This design was run with a modified .lib file in place of the original IHP SG13G2 PDK's. Gate delays, capacitances and power were changed (see the excerpt below), so these are not the results of the original IHP SG13G2. The PDK's .lef, .gds and wire RC files are unchanged.

$ cat src/rtl/ccff_chain_loader.sv
// Configuration-chain feeder: accepts bytes over valid/ready and shifts CHAIN_LEN bits MSB-first onto ccff_head.
// Optional CCFF_READBACK_EN captures the bits returning on ccff_tail into rb_data/rb_valid.
module ccff_chain_loader #(
    parameter int unsigned CHAIN_LEN = 8,
    parameter int unsigned CNT_W     = $clog2(CHAIN_LEN + 1)
) (
    input  logic       prog_clk,
    input  logic       pReset,
    input  logic       start,
    input  logic       abort,
    input  logic [7:0] cfg_data,
    input  logic       cfg_valid,
    output logic       cfg_ready,
    output logic       ccff_head,
    output logic       ccff_shift_en,
    input  logic       ccff_tail,
    output logic       busy,
    output logic       done
`ifdef CCFF_READBACK_EN
    ,
    output logic [7:0] rb_data,
    output logic       rb_valid
`endif
);

    localparam int unsigned NB_W = 4;

    typedef enum logic [1:0] {IDLE, LOAD, SHIFT, DONE} state_t;

    state_t            state;
    logic [CNT_W-1:0]  bits_left;
    logic [NB_W-1:0]   nbits;
    logic [7:0]        shreg;
    logic [NB_W-1:0]   byte_n_c;

    // Bits to take from the next byte: a full byte or whatever the chain still needs.
    always_comb begin
        byte_n_c = (32'(bits_left) >= 32'd8) ? NB_W'(8) : NB_W'(bits_left);
    end

`ifdef CCFF_READBACK_EN
    logic [NB_W-1:0] byte_bits;
    logic [7:0]      rb_acc;
    logic [7:0]      rb_next_c;
    logic [NB_W-1:0] rb_pos_c;

    // Returning bit lands left-aligned at its position within the current byte.
    always_comb begin
        rb_pos_c  = byte_bits - nbits;
        rb_next_c = rb_acc;
        rb_next_c[3'(NB_W'(7) - rb_pos_c)] = ccff_tail;
    end
`else
    logic unused_tail;
    assign unused_tail = ccff_tail;
`endif

    always_ff @(posedge prog_clk or negedge pReset) begin
        if (!pReset) begin
            state         <= IDLE;
            bits_left     <= '0;
            nbits         <= '0;
            shreg         <= '0;
            cfg_ready     <= 1'b0;
            ccff_head     <= 1'b0;
            ccff_shift_en <= 1'b0;
            busy          <= 1'b0;
            done          <= 1'b0;
`ifdef CCFF_READBACK_EN
            byte_bits     <= '0;
            rb_acc        <= '0;
            rb_data       <= '0;
            rb_valid      <= 1'b0;
`endif
        end else begin
`ifdef CCFF_READBACK_EN
            rb_valid <= 1'b0;
`endif
            if (abort) begin
                state         <= IDLE;
                bits_left     <= '0;
                nbits         <= '0;
                cfg_ready     <= 1'b0;
                ccff_head     <= 1'b0;
                ccff_shift_en <= 1'b0;
                busy          <= 1'b0;
                done          <= 1'b0;
            end else begin
                case (state)
                    IDLE: begin
                        done <= 1'b0;
                        if (start) begin
                            state     <= LOAD;
                            bits_left <= CNT_W'(CHAIN_LEN);
                            cfg_ready <= 1'b1;
                            busy      <= 1'b1;
                        end
                    end
                    LOAD: begin
                        if (cfg_valid && cfg_ready) begin
                            state         <= SHIFT;
                            cfg_ready     <= 1'b0;
                            ccff_shift_en <= 1'b1;
                            ccff_head     <= cfg_data[7];
                            shreg         <= {cfg_data[6:0], 1'b0};
                            nbits         <= byte_n_c;
`ifdef CCFF_READBACK_EN
                            byte_bits     <= byte_n_c;
                            rb_acc        <= '0;
`endif
                        end
                    end
                    SHIFT: begin
                        if (bits_left != '0) begin
                            bits_left <= bits_left - CNT_W'(1);
                        end
                        nbits <= nbits - NB_W'(1);
`ifdef CCFF_READBACK_EN
                        rb_acc <= rb_next_c;
`endif
                        if (nbits == NB_W'(1)) begin
                            ccff_shift_en <= 1'b0;
                            ccff_head     <= 1'b0;
`ifdef CCFF_READBACK_EN
                            rb_data       <= rb_next_c;
                            rb_valid      <= 1'b1;
`endif
                            if (bits_left <= CNT_W'(1)) begin
                                state <= DONE;
                                done  <= 1'b1;
                            end else begin
                                state     <= LOAD;
                                cfg_ready <= 1'b1;
                            end
                        end else begin
                            ccff_head <= shreg[7];
                            shreg     <= {shreg[6:0], 1'b0};
                        end
                    end
                    DONE: begin
                        state <= IDLE;
                        done  <= 1'b0;
                        busy  <= 1'b0;
                    end
                    default: begin
                        state <= IDLE;
                    end
                endcase
            end
        end
    end

endmodule

$ cat config.mk
export PLATFORM = ihp-sg13g2
export DESIGN_NAME = ccff_chain_loader
export DESIGN_NICKNAME = d
export VERILOG_FILES = /design/src/rtl/ccff_chain_loader.sv
export SDC_FILE = /design/constraint.sdc
export NUM_CORES = 1
export LEC_CHECK = 0
export BUFFER_PORTS_ARGS = -buffer_cell sg13g2_buf_4
export CORE_UTILIZATION = 30
export DETAILED_ROUTE_END_ITERATION = 16
export LIB_FILES = /design/modified/sg13g2_stdcell_typ_1p20V_25C.lib
export MAX_ROUTING_LAYER = Metal4
export PLACE_DENSITY = 0.59
export SETUP_SLACK_MARGIN = 0.4
export SLEW_MARGIN = 20
export SYNTH_ARGS = -nofsm -noshare
export SYNTH_HDL_FRONTEND = slang
export SYNTH_SLANG_ARGS = --single-unit
$ cat constraint.sdc
create_clock -name prog_clk -period 2 [get_ports prog_clk]
set_input_delay 0 -clock prog_clk [delete_from_list [all_inputs] [get_ports prog_clk]]
set_output_delay 0 -clock prog_clk [all_outputs]
set_load 0.1 [all_outputs]
$ cat ihp-sg13g2_excerpts/config.mk
# From ihp-sg13g2/config.mk (excerpt)
# A value set with ?= is a default, which the design's own settings replace.
export DONT_USE_CELLS += \
sg13g2_lgcp_1 \
sg13g2_sighold \
sg13g2_slgcp_1 \
sg13g2_dfrbp_2
export IO_PLACER_V ?= Metal2
export IO_PLACER_H ?= Metal3
export CORE_MARGIN ?= 17.5
export PLACE_DENSITY ?= 0.65
export MIN_ROUTING_LAYER    ?= Metal2
export MAX_ROUTING_LAYER    ?= Metal5
$ cat ihp-sg13g2_excerpts/tech.lef
# From ihp-sg13g2/lef/sg13g2_tech.lef (excerpt)
LAYER Metal2
  TYPE ROUTING ;
  DIRECTION VERTICAL ;
  PITCH 0.48 ;
  WIDTH 0.20 ;
END Metal2
LAYER Metal3
  TYPE ROUTING ;
  DIRECTION HORIZONTAL ;
  PITCH 0.42 ;
  WIDTH 0.20 ;
END Metal3
LAYER Metal4
  TYPE ROUTING ;
  DIRECTION VERTICAL ;
  PITCH 0.48 ;
  WIDTH 0.20 ;
END Metal4
LAYER Metal5
  TYPE ROUTING ;
  DIRECTION HORIZONTAL ;
  PITCH 0.42 ;
  WIDTH 0.20 ;
END Metal5
# From ihp-sg13g2/lef/sg13g2_stdcell.lef (excerpt)
SITE CoreSite
  CLASS CORE ;
  SIZE 0.48 BY 3.78 ;
END CoreSite
$ cat ihp-sg13g2_excerpts/setRC.tcl
# From ihp-sg13g2/setRC.tcl (excerpt)
# kohm/um and pF/um, for estimates until the routed wires are extracted.
set_layer_rc -layer Metal2 -resistance 2.53519E-03 -capacitance 1.69121E-04
set_layer_rc -layer Metal3 -resistance 1.54329E-03 -capacitance 1.82832E-04
set_layer_rc -layer Metal4 -resistance 6.31424E-04 -capacitance 1.66454E-04
set_layer_rc -layer Metal5 -resistance 6.84051E-04 -capacitance 8.57431E-05
set_wire_rc -signal -resistance 2.07259E-03 -capacitance 1.73072E-04
set_wire_rc -clock -resistance 2.48603E-03 -capacitance 1.44812E-04
$ cat ihp-sg13g2_excerpts/modified/cells.lib
/* Modified .lib (not the original IHP SG13G2 values) */
/* Excerpt of the modified library that the flow read. It holds, for a selection of cell families,
   the type with the most total area after synthesis (run 1). It also covers part of the worst setup
   path after layout (run 1). Delay tables are given for some arcs of that path, cut to the rows and
   columns near its slews and loads. Where several tables fit an arc's edges, the slowest sets its
   delay; tables that set no delay on this path are left out. The other tables are samples, cut to
   their first index points. Everything else is left out. */
/* /design/modified/sg13g2_stdcell_typ_1p20V_25C.lib (modified) */
library (sg13g2_stdcell_typ_1p20V_25C) {
  delay_model : table_lookup;
  capacitive_load_unit (1,pf);
  leakage_power_unit : "1pW";
  time_unit : "1ns";
  voltage_unit : "1V";
  nom_voltage : 1.2;
  power_lut_template (POWER_7x7ds1) {
    variable_1 : input_transition_time;
    variable_2 : total_output_net_capacitance;
  }
  lu_table_template (TIMING_DELAY_7x7ds1) {
    variable_1 : input_net_transition;
    variable_2 : total_output_net_capacitance;
  }
  power_lut_template (passive_POWER_7x1ds1) {
    variable_1 : input_transition_time;
  }
  cell (sg13g2_a21oi_1) {
    area : 9.072;
    cell_leakage_power : 131.649;
    pin (Y) {
      direction : "output";
      function : "!((A1*A2)+B1)";
      internal_power () {
        related_pin : "B1";
        rise_power (POWER_7x7ds1) {
          index_1 ("0.0186, 0.0966, 0.174");
          index_2 ("0.001, 0.0234, 0.039");
          values ( \
            "0.00251345, 0.00301494, 0.00296867", \
            "0.00244683, 0.00273601, 0.00278984", \
            "0.00261942, 0.00265021, 0.0027169" \
          );
        }
      }
    }
    pin (A1) {
      direction : "input";
      capacitance : 0.00310434;
    }
    pin (A2) {
      direction : "input";
      capacitance : 0.00314097;
    }
    pin (B1) {
      direction : "input";
      capacitance : 0.00296464;
    }
  }
  cell (sg13g2_a21oi_2) {
    area : 14.5152;
    pin (Y) {
      direction : "output";
      function : "!((A1*A2)+B1)";
      timing () {
        related_pin : "A1";
        timing_sense : negative_unate;
        timing_type : combinational;
        cell_fall (TIMING_DELAY_7x7ds1) {
          index_1 ("0.174, 0.3294");
          index_2 ("0.001, 0.0468");
          values ( \
            "0.114545, 0.301734", \
            "0.147606, 0.384631" \
          );
        }
      }
    }
    pin (A1) {
      direction : "input";
      capacitance : 0.00598743;
    }
    pin (A2) {
      direction : "input";
      capacitance : 0.00626269;
    }
    pin (B1) {
      direction : "input";
      capacitance : 0.00580931;
    }
  }
  cell (sg13g2_and2_1) {
    area : 9.072;
    cell_leakage_power : 210.543;
    pin (X) {
      direction : "output";
      function : "(A*B)";
      timing () {
        related_pin : "A";
        timing_sense : positive_unate;
        timing_type : combinational;
        cell_rise (TIMING_DELAY_7x7ds1) {
          index_1 ("0.0186, 0.0966, 0.174");
          index_2 ("0.001, 0.0234");
          values ( \
            "0.116684, 0.237744", \
            "0.173337, 0.296111", \
            "0.210515, 0.334743" \
          );
        }
      }
    }
    pin (A) {
      direction : "input";
      capacitance : 0.00223745;
    }
    pin (B) {
      direction : "input";
      capacitance : 0.00223179;
    }
  }
  cell (sg13g2_buf_1) {
    area : 7.2576;
    cell_leakage_power : 110.317;
    pin (X) {
      direction : "output";
      function : "A";
    }
    pin (A) {
      direction : "input";
      capacitance : 0.00178808;
    }
  }
  cell (sg13g2_buf_2) {
    area : 9.072;
    pin (X) {
      direction : "output";
      function : "A";
      timing () {
        related_pin : "A";
        timing_sense : positive_unate;
        timing_type : combinational;
        cell_fall (TIMING_DELAY_7x7ds1) {
          index_1 ("0.0966, 0.174, 0.3294");
          index_2 ("0.001, 0.0468");
          values ( \
            "0.124581, 0.204991", \
            "0.155113, 0.237961", \
            "0.198188, 0.287126" \
          );
        }
      }
    }
    pin (A) {
      direction : "input";
      capacitance : 0.00206922;
    }
  }
  cell (sg13g2_dfrbpq_1) {
    area : 48.9888;
    cell_leakage_power : 617.724;
    pin (Q) {
      direction : "output";
      function : "IQ";
      timing () {
        related_pin : "CLK";
        timing_sense : non_unate;
        timing_type : rising_edge;
        cell_rise (TIMING_DELAY_7x7ds1) {
          index_1 ("0.0186, 0.0966");
          index_2 ("0.001, 0.0234, 0.039");
          values ( \
            "0.207895, 0.294669, 0.35228", \
            "0.257864, 0.345404, 0.403168" \
          );
        }
      }
    }
    pin (CLK) {
      direction : "input";
      capacitance : 0.00191108;
      internal_power () {
        rise_power (passive_POWER_7x1ds1) {
          index_1 ("0.0186, 0.0966");
          values ( \
            "0.0160179, 0.0154577" \
          );
        }
      }
    }
    pin (D) {
      direction : "input";
      capacitance : 0.000979538;
    }
    pin (RESET_B) {
      direction : "input";
      capacitance : 0.0035098;
    }
    ff (IQ,IQN) {
      clear : "RESET_B'";
      clocked_on : "CLK";
      next_state : "D";
    }
  }
  cell (sg13g2_inv_1) {
    area : 5.4432;
    cell_leakage_power : 72.4537;
    pin (Y) {
      direction : "output";
      function : "!(A)";
      timing () {
        related_pin : "A";
        timing_sense : negative_unate;
        timing_type : combinational;
        cell_rise (TIMING_DELAY_7x7ds1) {
          index_1 ("0.0186, 0.0966, 0.174");
          index_2 ("0.001, 0.0234, 0.039");
          values ( \
            "0.0333148, 0.137533, 0.207582", \
            "0.0645301, 0.206354, 0.279194", \
            "0.0801241, 0.260869, 0.342204" \
          );
        }
      }
    }
    pin (A) {
      direction : "input";
      capacitance : 0.00209324;
    }
  }
  cell (sg13g2_mux2_1) {
    area : 18.144;
    cell_leakage_power : 231.559;
    pin (X) {
      direction : "output";
      function : "(!S*A0)+(S*A1)";
      timing () {
        related_pin : "S";
        timing_sense : negative_unate;
        timing_type : combinational;
        when : "(A0 * !A1)";
        cell_rise (TIMING_DELAY_7x7ds1) {
          index_1 ("0.0186, 0.0966, 0.174");
          index_2 ("0.001, 0.0234");
          values ( \
            "0.221879, 0.354824", \
            "0.285817, 0.418961", \
            "0.32558, 0.458675" \
          );
        }
      }
      internal_power () {
        related_pin : "S";
        rise_power (POWER_7x7ds1) {
          index_1 ("0.0186, 0.0966, 0.174");
          index_2 ("0.001, 0.0234");
          values ( \
            "0.00925831, 0.00964652", \
            "0.00916514, 0.00953366", \
            "0.00913331, 0.00942962" \
          );
        }
      }
    }
    pin (A0) {
      direction : "input";
      capacitance : 0.00291958;
    }
    pin (A1) {
      direction : "input";
      capacitance : 0.00302884;
    }
    pin (S) {
      direction : "input";
      capacitance : 0.00530283;
    }
  }
  cell (sg13g2_nand2b_1) {
    area : 9.072;
    cell_leakage_power : 186.496;
    pin (Y) {
      direction : "output";
      function : "!(!A_N*B)";
      timing () {
        related_pin : "B";
        timing_sense : negative_unate;
        timing_type : combinational;
        cell_fall (TIMING_DELAY_7x7ds1) {
          index_1 ("0.0966, 0.174, 0.3294");
          index_2 ("0.001, 0.0234");
          values ( \
            "0.0801315, 0.220035", \
            "0.0988079, 0.260469", \
            "0.12315, 0.327199" \
          );
        }
      }
    }
    pin (A_N) {
      direction : "input";
      capacitance : 0.00235429;
    }
    pin (B) {
      direction : "input";
      capacitance : 0.00317664;
    }
  }
  cell (sg13g2_nor2_1) {
    area : 7.2576;
    cell_leakage_power : 126.044;
    pin (Y) {
      direction : "output";
      function : "!(A+B)";
      timing () {
        related_pin : "A";
        timing_sense : negative_unate;
        timing_type : combinational;
        cell_rise (TIMING_DELAY_7x7ds1) {
          index_1 ("0.0186, 0.0966, 0.174");
          index_2 ("0.001, 0.0234, 0.039");
          values ( \
            "0.0448843, 0.185021, 0.281085", \
            "0.0702033, 0.218323, 0.314709", \
            "0.0839608, 0.24738, 0.344996" \
          );
        }
      }
    }
    pin (A) {
      direction : "input";
      capacitance : 0.00264539;
    }
    pin (B) {
      direction : "input";
      capacitance : 0.00253958;
    }
  }
  cell (sg13g2_o21ai_1) {
    area : 9.072;
    cell_leakage_power : 162.099;
    pin (Y) {
      direction : "output";
      function : "!((A1+A2)*B1)";
      timing () {
        related_pin : "A2";
        timing_sense : negative_unate;
        timing_type : combinational;
        cell_rise (TIMING_DELAY_7x7ds1) {
          index_1 ("0.0186, 0.0966, 0.174");
          index_2 ("0.001, 0.0234, 0.039");
          values ( \
            "0.0672564, 0.248819, 0.372296", \
            "0.101082, 0.289791, 0.413673", \
            "0.124823, 0.329814, 0.454201" \
          );
        }
      }
    }
    pin (A1) {
      direction : "input";
      capacitance : 0.00296696;
    }
    pin (A2) {
      direction : "input";
      capacitance : 0.00293973;
    }
    pin (B1) {
      direction : "input";
      capacitance : 0.00282447;
    }
  }
  cell (sg13g2_or2_1) {
    area : 9.072;
    cell_leakage_power : 106.852;
    pin (X) {
      direction : "output";
      function : "(A+B)";
      timing () {
        related_pin : "A";
        timing_sense : positive_unate;
        timing_type : combinational;
        cell_rise (TIMING_DELAY_7x7ds1) {
          index_1 ("0.0186, 0.0966, 0.174");
          index_2 ("0.001, 0.0234, 0.039");
          values ( \
            "0.0721494, 0.156596, 0.212191", \
            "0.119719, 0.204836, 0.260498", \
            "0.150396, 0.236626, 0.292236" \
          );
        }
      }
    }
    pin (A) {
      direction : "input";
      capacitance : 0.00209844;
    }
    pin (B) {
      direction : "input";
      capacitance : 0.00195255;
    }
  }
}
The following results are with the modified .lib, not the original.
### The excerpt's cells in the synthesized netlist (run 1)

Instances and area:

| cell type | count | total area (µm²) |
|---|---|---|
| dfrbpq_1 | 22 | 1077.8 |
| mux2_1 | 14 | 254.0 |
| a21oi_1 | 13 | 117.9 |
| o21ai_1 | 10 | 90.7 |
| nand2b_1 | 8 | 72.6 |
| nor2_1 | 8 | 58.1 |
| inv_1 | 8 | 43.5 |
| buf_1 | 4 | 29.0 |
| or2_1 | 3 | 27.2 |
| and2_1 | 2 | 18.1 |
| buf_2 | 2 | 18.1 |
| a21oi_2 | 1 | 14.5 |
| types not in the excerpt (14) | 36 | 389.9 |
| total | 131 | 2211.6 |

### Worst setup path after layout (run 1), arc by arc

Loads are pin plus wire capacitance. Wire resistance can move a delay away from a plain table lookup.

| start of the path | value |
|---|---|
| path type | reg-to-reg |
| launch clock arrival | 0.2449 ns |

Arcs:

| cell type | timing arc | edge in and out | wire delay to the input (ns) | input slew (ns) | load (pF) | cell delay (ns) | output arrival (ns) |
|---|---|---|---|---|---|---|---|
| dfrbpq_1 | CLK to Q | rise to rise | 0.0000 | 0.0516 | 0.0298 | 0.3395 | 0.5845 |
| nand2b_1 | B to Y | rise to fall | 0.0003 | 0.1681 | 0.0135 | 0.1867 | 0.7714 |
| o21ai_1 | A2 to Y | fall to rise | 0.0001 | 0.1370 | 0.0106 | 0.1979 | 0.9694 |
| a21oi_2 | A1 to Y | rise to fall | 0.0000 | 0.1749 | 0.0086 | 0.1459 | 1.1154 |
| buf_2 | A to X | fall to fall | 0.0001 | 0.0979 | 0.0222 | 0.1620 | 1.2775 |
| mux2_1 | S to X | fall to rise | 0.0004 | 0.0605 | 0.0036 | 0.2715 | 1.5494 |

| end of the path | value |
|---|---|
| arrival time | 1.5494 ns |
| data required time | 2.0783 ns |
| path slack | 0.5289 ns |

The following results are with the modified .lib, not the original.
==> results.json, run 1 <==
{
  "fin_skew_ns": 0.00429,
  "stdcell_area_mm2": 0.00259,
  "report.final.hold_viol_count": 0,
  "antenna_found_initial": 0,
  "first_global_vias": 1138,
  "path_max_fanout": 7,
  "portBuffers": 17,
  "dpl.hpwl_um": 2940,
  "cts_sinks": 22,
  "yosysSeqAreaShare_pct": 48.7,
  "setup_viol": 0,
  "worst_slack_ns": 0.529,
  "synthCells": 131,
  "cp-startpoint": "nbits[0]$_DFFE_PN0P_",
  "dpl_cell_area_mm2": 0.00244,
  "fmaxAchievable_mhz": 680,
  "cts-root-buf": "buf_4",
  "crit_path_top_delay_cell": "dfrbpq_1",
  "drt_pass1_iterations": 4,
  "p_per_area_mw_per_mm2": 531,
  "worstSkewPairLatency_ns": 0.25,
  "io_pins": 19,
  "track_usage_pct": 5.66,
  "die_h_um": 121,
  "synth_warnings": 1,
  "fin_tns_setup_ns": 0,
  "drtIter0Drc": 88,
  "wl_per_cell_um": 24.6,
  "max_stage_delay_ns": 0.34,
  "synth_compound_area_share_pct": 15.7,
  "slew-limit-headroom_pct": 87.5,
  "drive_above_1_share_pct": 20.5,
  "drt_wl_total_um": 3970,
  "layout.nets": 174,
  "dieArea_mm2": 0.0146,
  "pre_cts_slack_ns": 0.262,
  "yosysUniqueCellTypes": 26,
  "grt_pass1_wl_um": 6640,
  "max-cap-violations": 0,
  "syn_avg_cell_area_um2": 16.9,
  "fin_crit_ns": 1.47,
  "path_clk_slew_ns": 0.05,
  "finalCritPeriodShare_pct": 73.6,
  "reg2reg_from": "nbits[0]$_DFFE_PN0P_",
  "power_mw": 1.37,
  "synth_nets": 145,
  "cts_tree": "done",
  "worst_slew_pin_slew_ns": 0.313,
  "drc": 0,
  "initial_core_util_pct": 31.1,
  "synth_comb_area_leader": "simple AND/OR/NAND/NOR gates",
  "syn2layout_area_growth_pct": 17.0,
  "n_tap_cell": 0,
  "drv_fanout": 0,
  "arrival_ns": 1.55,
  "via_per_inst": 6.50,
  "synth-simple-area-share_pct": 18.7,
  "rows": 22,
  "min_path_type": "primary input to async pin",
  "cts_made_buffers": 5,
  "crit_family": "compound AO/OA/AOI/OAI gates",
  "worstPathRequired_ns": 2.08,
  "end_kind": "register",
  "muxShareOfSynthArea_pct": 11.5,
  "place.gp.congestion": 0.558,
  "diodes": 0,
  "finalMaxSlewViolations": 0,
  "synthesis.area_mm2": 0.00221,
  "status": "complete, no violations",
  "final_common_cell": "buf_4",
  "worstSetupStartpointType": "register",
  "worst-path-buf-inv": 1,
  "ant_nets": 0,
  "die_w_um": 121,
  "core_area_mm2": 0.00711,
  "rsz0062_at_grt": "false",
  "crit_chain": "nand2b_1 > o21ai_1 > a21oi_2 > buf_2 > mux2_1",
  "grt_overflow": 0,
  "ys_ff_latch": 22,
  "power.leakage_nw": 244,
  "cts_buffer_depth": 2,
  "num_vias": 1047,
  "synth_xor_area_share_pct": 0,
  "mostFrequentLayoutCells": "buf_4, dfrbpq_1, mux2_1",
  "worstSetupPathType": "register to register",
  "htree_levels": 2,
  "whs_ns": 0.0243,
  "peakVddDrop_mv": 3.31,
  "grt_start_max_net_pins": 9
}
-- cells in the mapped netlist --
cell type / n / area [µm²]
dfrbpq_1: 22 / 1080
mux2_1: 14 / 254
a21oi_1: 13 / 118
o21ai_1: 10 / 90.7
inv_1: 8 / 43.5
nand2b_1: 8 / 72.6
nor2_1: 8 / 58.1
nor3_1: 5 / 45.4
a21o_1: 4 / 50.8
a22oi_1: 4 / 43.4
buf_1: 4 / 29.0
nand2_1: 4 / 29.0
nand3_1: 3 / 27.2
nor2b_1: 3 / 27.2
nor4_1: 3 / 32.7
or2_1: 3 / 27.2
a221oi_1: 2 / 29.0
and2_1: 2 / 18.1
buf_2: 2 / 18.1
buf_4: 2 / 29.0
nand3b_1: 2 / 25.4
a21oi_2: 1 / 14.5
and3_1: 1 / 12.7
nand2_2: 1 / 10.9
nand2b_2: 1 / 14.5
or3_1: 1 / 12.7
-- metal layers --
| layer | up-vias | wire, µm | global-route usage, % |
|---|---|---|---|
| Metal1 | 533 | - | - |
| Metal2 | 492 | 1940 | 9.03 |
| Metal3 | 22 | 1920 | 7.26 |
| Metal4 | 0 | 106 | 0.196 |
| Metal5 | - | 0 | - |
-- final cells by class --
| type | count | area (µm²) |
|---|---|---|
| clock buffer | 8 | 98.0 |
| inverter | 8 | 43.5 |
| multi-input combinational | 93 | 1020 |
| timing repair buffer | 30 | 345 |
| fill | 461 | 4520 |
| sequential | 22 | 1080 |
-- power breakdown --
part	switching, mW	internal, mW
registers	0.0305	1.01
clock network	0.0853	0.110
logic	0.0640	0.0754
total	0.180	1.19
-- worst reg2reg max path, delay by kind of cell, from the launching register on --
kind                   cells  stage delay (ns)
buffers and inverters      1             0.16
flip-flops                 1             0.34
AO/OA/AOI/OAI              2             0.35
multiplexers               1             0.27
AND/OR/NAND/NOR            1             0.19
-- registers in the layout, indices dropped and copies added, names as in the netlist, 2 cells and up --
signal	count
shreg	7
bits_left	4
nbits	4
state	2
-- path summary, 6_finish.rpt --
path	endpoint	slack [ns]	cells after the start
max	shreg[3]$_DFFE_PN0P_	0.53	5
min	nbits[1]$_DFFE_PN0P_	0.02	1
max reg2reg	shreg[3]$_DFFE_PN0P_	0.53	5
min reg2reg	busy$_DFFE_PN0P_	0.43	2
max in group asynchronous	shreg[6]$_DFFE_PN0P_	1.63	2
min in group prog_clk	busy$_DFFE_PN0P_	0.09	5
-- timing repair --
action	4_1_cts	5_1_grt
pin swaps	1	1
hold buffers	0	0
setup endpoints to repair	7	7
setup buffers	4	1
gates resized for setup	1	2
-- kinds of logic (layout without fill, tap and decap cells) --
logic type      Yosys count  count (layout)
compound gates           34              34
simple gates             45              45
mux                      14              14
flops                    22              22
buf+inv                  16              46
-- per-stage QoR --
step / std cells / util [%]
floorplan: 131 / -
global placement: 148 / 34.4
detailed placement: 148 / 34.4
CTS: 160 / 36.2
global route: 161 / 36.4
finish: 161 / 36.4
Note: power is estimated with default switching activity, not from simulation.
==> inputs of run 2 (changes only) <==
==> constraint.sdc (replaced) <==
create_clock -name prog_clk -period 1.4 [get_ports prog_clk]
set_input_delay 0 -clock prog_clk [delete_from_list [all_inputs] [get_ports prog_clk]]
set_output_delay 0 -clock prog_clk [all_outputs]
set_load 0.1 [all_outputs]
The following results are with the modified .lib, not the original.
==> results.json, run 2 (synthesis results as in run 1) <==
{
  "layout.nets": 196,
  "report.final.hold_viol_count": 0,
  "arrival_ns": 1.42,
  "diodes": 0,
  "peakVddDrop_mv": 7.53,
  "worstPathRequired_ns": 1.48,
  "path_clk_slew_ns": 0.05,
  "place.gp.congestion": 0.564,
  "wl_per_cell_um": 24.0,
  "status": "complete, no violations",
  "finalCritPeriodShare_pct": 95.2,
  "metal3_length_um": 1970,
  "worstSetupPathType": "register to register",
  "wl_metal2_um": 2380,
  "dpl_cell_area_mm2": 0.00263,
  "via_per_inst": 5.97,
  "power_mw": 2.00,
  "worst_slew_pin_slew_ns": 0.227,
  "num_vias": 1093,
  "drv_fanout": 0,
  "rows": 22,
  "cts_made_buffers": 5,
  "antenna_found_initial": 0,
  "n_tap_cell": 0,
  "worstSkewPairLatency_ns": 0.25,
  "drt_wl_total_um": 4400,
  "worstSetupStartpointType": "register",
  "max-cap-violations": 0,
  "whs_ns": 0.0470,
  "min_path_type": "primary input to register",
  "biggestRegsByFlops": "shreg (7), bits_left (4), nbits (4)",
  "first_global_vias": 1178,
  "final_common_cell": "buf_4",
  "drive_above_1_share_pct": 31.1,
  "portBuffers": 17,
  "cts_tree": "done",
  "finalMaxSlewViolations": 0,
  "initial_core_util_pct": 31.1,
  "stdcell_area_mm2": 0.00294,
  "mostFrequentLayoutCells": "buf_4, buf_1, mux2_1",
  "fin_crit_ns": 1.33,
  "dpl.hpwl_um": 3270,
  "crit_path_top_delay_cell": "mux2_1",
  "rsz0062_at_grt": "true",
  "die_h_um": 121,
  "grt_start_max_net_pins": 9,
  "grt_pass1_wl_um": 7110,
  "syn2layout_area_growth_pct": 33.0,
  "power.leakage_nw": 234,
  "regMostFlops": "shreg",
  "grt_overflow": 0,
  "core_area_mm2": 0.00711,
  "path_max_fanout": 4,
  "largest_register_ffs": 7,
  "track_usage_pct": 6.12,
  "fin_tns_setup_ns": 0,
  "htree_levels": 2,
  "slew-limit-headroom_pct": 91.0,
  "worst-path-buf-inv": 1,
  "end_kind": "register",
  "setup_viol": 0,
  "drc": 0,
  "metal4RoutedLength_um": 38,
  "drt_pass1_iterations": 4,
  "die_w_um": 121,
  "drtIter0Drc": 84,
  "cts-root-buf": "buf_4",
  "p_per_area_mw_per_mm2": 681,
  "cts_buffer_depth": 2,
  "finish.utilization_pct": 41.4,
  "fmaxAchievable_mhz": 751,
  "dieArea_mm2": 0.0146,
  "n_fill_cell": 443,
  "io_pins": 19,
  "max_stage_delay_ns": 0.30,
  "ant_nets": 0,
  "cts_sinks": 22,
  "crit_chain": "nand2b_2 > or2_1 > a21oi_2 > buf_8 > mux2_1",
  "crit_family": "simple AND/OR/NAND/NOR gates",
  "fin_skew_ns": 0.00840
}
-- run 2: through the flow --
step	setup slack [ns]	instances
finish	0.0677	183
global route	-0.000131	183
CTS	0.0569	180
detailed placement	0.0382	167
global placement	0.0885	167
floorplan	-0.314	131
-- run 2: layout make-up --
cell class	count	area [µm²]	area share [%]
timing repair buffer	52	622	21.2
inverter	8	43.5	1.48
sequential	22	1090	37.2
multi-input combinational	93	1080	36.8
clock buffer	8	98.0	3.33
-- run 2: what timing repair did --
item / CTS / global route
endpoints found under the setup margin: 22 / 22
pin swaps: 8 / 9
endpoints found under the hold margin: 3 / 3
setup buffers: 4 / 2
resized for setup: 18 / 7
hold buffers: 1 / 1
-- run 2: worst paths after layout --
path,from,endpoint,slack (ns),depth (start not counted)
worst max-delay path,state[1]$_DFFE_PN0P_,shreg[3]$_DFFE_PN0P_,0.07,5
worst min-delay path,abort,nbits[0]$_DFFE_PN0P_,0.05,3
worst max register to register,state[1]$_DFFE_PN0P_,shreg[3]$_DFFE_PN0P_,0.07,5
worst min register to register,busy$_DFFE_PN0P_,busy$_DFFE_PN0P_,0.43,2
max in group asynchronous,pReset,shreg[7]$_DFFE_PN0P_,0.58,3
min in group asynchronous,pReset,nbits[2]$_DFFE_PN0P_,0.49,2
-- run 2: metal layers --
layer	global-route usage, %	part of all wire [%]
Metal5	-	0
Metal2	11.3	54
Metal4	0	0.86
Metal3	6.86	45
-- run 2: where the power goes --
group | switching, mW | internal, mW | total [mW]
sequential | 0.0391 | 1.44 | 1.48
clock | 0.126 | 0.158 | 0.284
combinational | 0.106 | 0.131 | 0.236
-- run 2: worst min-delay path, delay by kind of cell --
kind            cells  cell delay (ns)
compound gates      2             0.14
buf+inv             1             0.10
==> inputs of run 3 (changes only) <==
--- a/config.mk
+++ b/config.mk
@@ -8,9 +8,11 @@
 export BUFFER_PORTS_ARGS = -buffer_cell sg13g2_buf_4
 export CORE_UTILIZATION = 30
 export DETAILED_ROUTE_END_ITERATION = 16
+export HOLD_SLACK_MARGIN = 0.02
 export LIB_FILES = /design/modified/sg13g2_stdcell_typ_1p20V_25C.lib
 export MAX_ROUTING_LAYER = Metal4
 export PLACE_DENSITY = 0.59
+export REMOVE_ABC_BUFFERS = 1
 export SETUP_SLACK_MARGIN = 0.4
 export SLEW_MARGIN = 20
 export SYNTH_ARGS = -nofsm -noshare
The following results are with the modified .lib, not the original.
==> results.json, run 3 (synthesis results as in run 1) <==
{
  "setup_viol": 5,
  "layout.nets": 216,
  "wl_per_cell_um": 23.3,
  "cts_made_buffers": 5,
  "reg2reg_from": "state[1]$_DFFE_PN0P_",
  "slew-limit-headroom_pct": 90.3,
  "die_h_um": 121,
  "via_per_inst": 5.85,
  "track_usage_pct": 6.15,
  "metal3_length_um": 1890,
  "place.gp.congestion": 0.582,
  "reg2reg_to": "shreg[6]$_DFFE_PN0P_",
  "worstSkewPairLatency_ns": 0.24,
  "reg2reg_slack_ns": -0.02,
  "status": "complete, but fails checks",
  "drt_pass1_iterations": 4,
  "drive_above_1_share_pct": 31.7,
  "grt_overflow": 0,
  "worstPathRequired_ns": 1.48,
  "initial_core_util_pct": 31.1,
  "cts_buffer_depth": 2,
  "arrival_ns": 1.50,
  "grt_pass1_wl_um": 7080,
  "drtIter0Drc": 91,
  "fmaxAchievable_mhz": 703,
  "endpoint": "shreg[6]$_DFFE_PN0P_",
  "io_pins": 19,
  "min_path_type": "primary input to register",
  "rows": 22,
  "max-cap-violations": 0,
  "path_clk_slew_ns": 0.05,
  "rsz0062_at_grt": "true",
  "worstSetupStartpointType": "register",
  "violations": "setup timing",
  "drt_wl_total_um": 4710,
  "core_area_mm2": 0.00711,
  "fin_crit_ns": 1.42,
  "whs_ns": 0.101,
  "drv_fanout": 0,
  "power.leakage_nw": 227,
  "first_global_vias": 1201,
  "largest_register_ffs": 7,
  "final_common_cell": "buf_1",
  "worst_slew_pin_slew_ns": 0.244,
  "syn2layout_area_growth_pct": 44.2,
  "htree_levels": 2,
  "place_inst": 167,
  "path_max_fanout": 3,
  "die_w_um": 121,
  "drc": 0,
  "peakVddDrop_mv": 3.58,
  "worst-r2r-cell-count": 5,
  "cts_tree": "done",
  "grt_start_max_net_pins": 9,
  "cts-root-buf": "buf_4",
  "finalMaxSlewViolations": 0,
  "diodes": 0,
  "portBuffers": 17,
  "finalCritPeriodShare_pct": 102,
  "biggestRegsByFlops": "shreg (7), bits_left (4), nbits (4)",
  "end_kind": "register",
  "worstSetupPathType": "register to register",
  "worst_slack_ns": -0.0216,
  "p_per_area_mw_per_mm2": 629,
  "regMostFlops": "shreg",
  "num_vias": 1181,
  "ant_nets": 0,
  "wl_metal2_um": 2620,
  "stdcell_count": 202,
  "n_fill_cell": 431,
  "cp-startpoint": "state[1]$_DFFE_PN0P_",
  "antenna_found_initial": 0,
  "report.final.hold_viol_count": 0,
  "dieArea_mm2": 0.0146,
  "metal4RoutedLength_um": 200,
  "fin_skew_ns": 0.00431,
  "dpl.hpwl_um": 3150,
  "mostFrequentLayoutCells": "buf_1, buf_4, dfrbpq_1",
  "cts_sinks": 22,
  "n_tap_cell": 0
}
-- run 3: changes by cell type in the layout (fill, tap and decap cells not counted) --
| cell | change |
|---|---|
| buf_1 | +12 |
| buf_2 | +4 |
| buf_8 | +4 |
| dfrbpq_1 | +4 |
| dfrbpq_2 | -4 |
| a21oi_1 | -2 |
| a21oi_2 | +2 |
| buf_4 | -2 |
| buf_16 | +1 |
| nor2_1 | -1 |
| nor2_2 | +1 |
| nor3_1 | -1 |
| nor3_2 | +1 |
-- run 3: timing repair --
action,4_1_cts,5_1_grt
setup endpoints to repair,22,28
pin swaps,17,17
setup buffers,13,13
gates resized for setup,33,16
endpoints found under the hold margin,6,0
hold buffers,2,0
-- run 3: critical path, cell delays in order, from the launching register on --
cell and delay [ns]:
dfrbpq_2 0.26, nand2b_2 0.15, or2_1 0.19, a21oi_2 0.18
buf_2 0.17, mux2_1 0.31
-- run 3: area by class of cell --
| class | instances | area (µm²) | area share, % |
|---|---|---|---|
| multi-input cells | 93 | 1100 | 34.6 |
| inverters | 8 | 43.5 | 1.37 |
| flip-flops and latches | 22 | 1090 | 34.1 |
| repair buffers | 72 | 864 | 27.1 |
| clock buffers | 7 | 90.7 | 2.84 |
-- run 3: worst min path at each step --
stage / depth (start not counted) / endpoint / startpoint / slack (ns)
2_1_floorplan: 1 / state[1]$_DFFE_PN0P_ / abort / 0.06
3_3_place_gp: 2 / busy$_DFFE_PN0P_ / abort / 0.20
3_5_place_dp: 2 / busy$_DFFE_PN0P_ / abort / 0.19
4_1_cts: 5 / busy$_DFFE_PN0P_ / start / 0.09
5_1_grt: 5 / busy$_DFFE_PN0P_ / start / 0.10
6_report: 5 / busy$_DFFE_PN0P_ / start / 0.10
-- run 3: per-stage QoR --
stage	instance area, µm²	util (%)	setup slack (ns)	setup TNS [ns]	power, mW
finish	3190	44.9	-0.0216	-0.0757	2.01
global route	3190	44.9	-0.0731	-0.674	2.07
floorplan	2140	-	-0.562	-4.89	1.62
detailed placement	2580	36.3	-0.0797	-0.487	1.71
CTS	3020	42.5	0.0551	0	2.00
global placement	2580	36.3	-0.0255	-0.0255	1.70
-- run 3: where the power goes --
group,switching (mW),internal (mW)
combinational,0.114,0.148
clock,0.116,0.150
sequential,0.0398,1.44
total,0.270,1.74
-- run 3: metal layers --
layer	GRT usage [%]	up-vias	part of all wire, %
Metal5	-	-	0
Metal4	0	0	4.2
Metal3	6.94	39	40
Metal2	11.3	519	56
Metal1	-	623	-
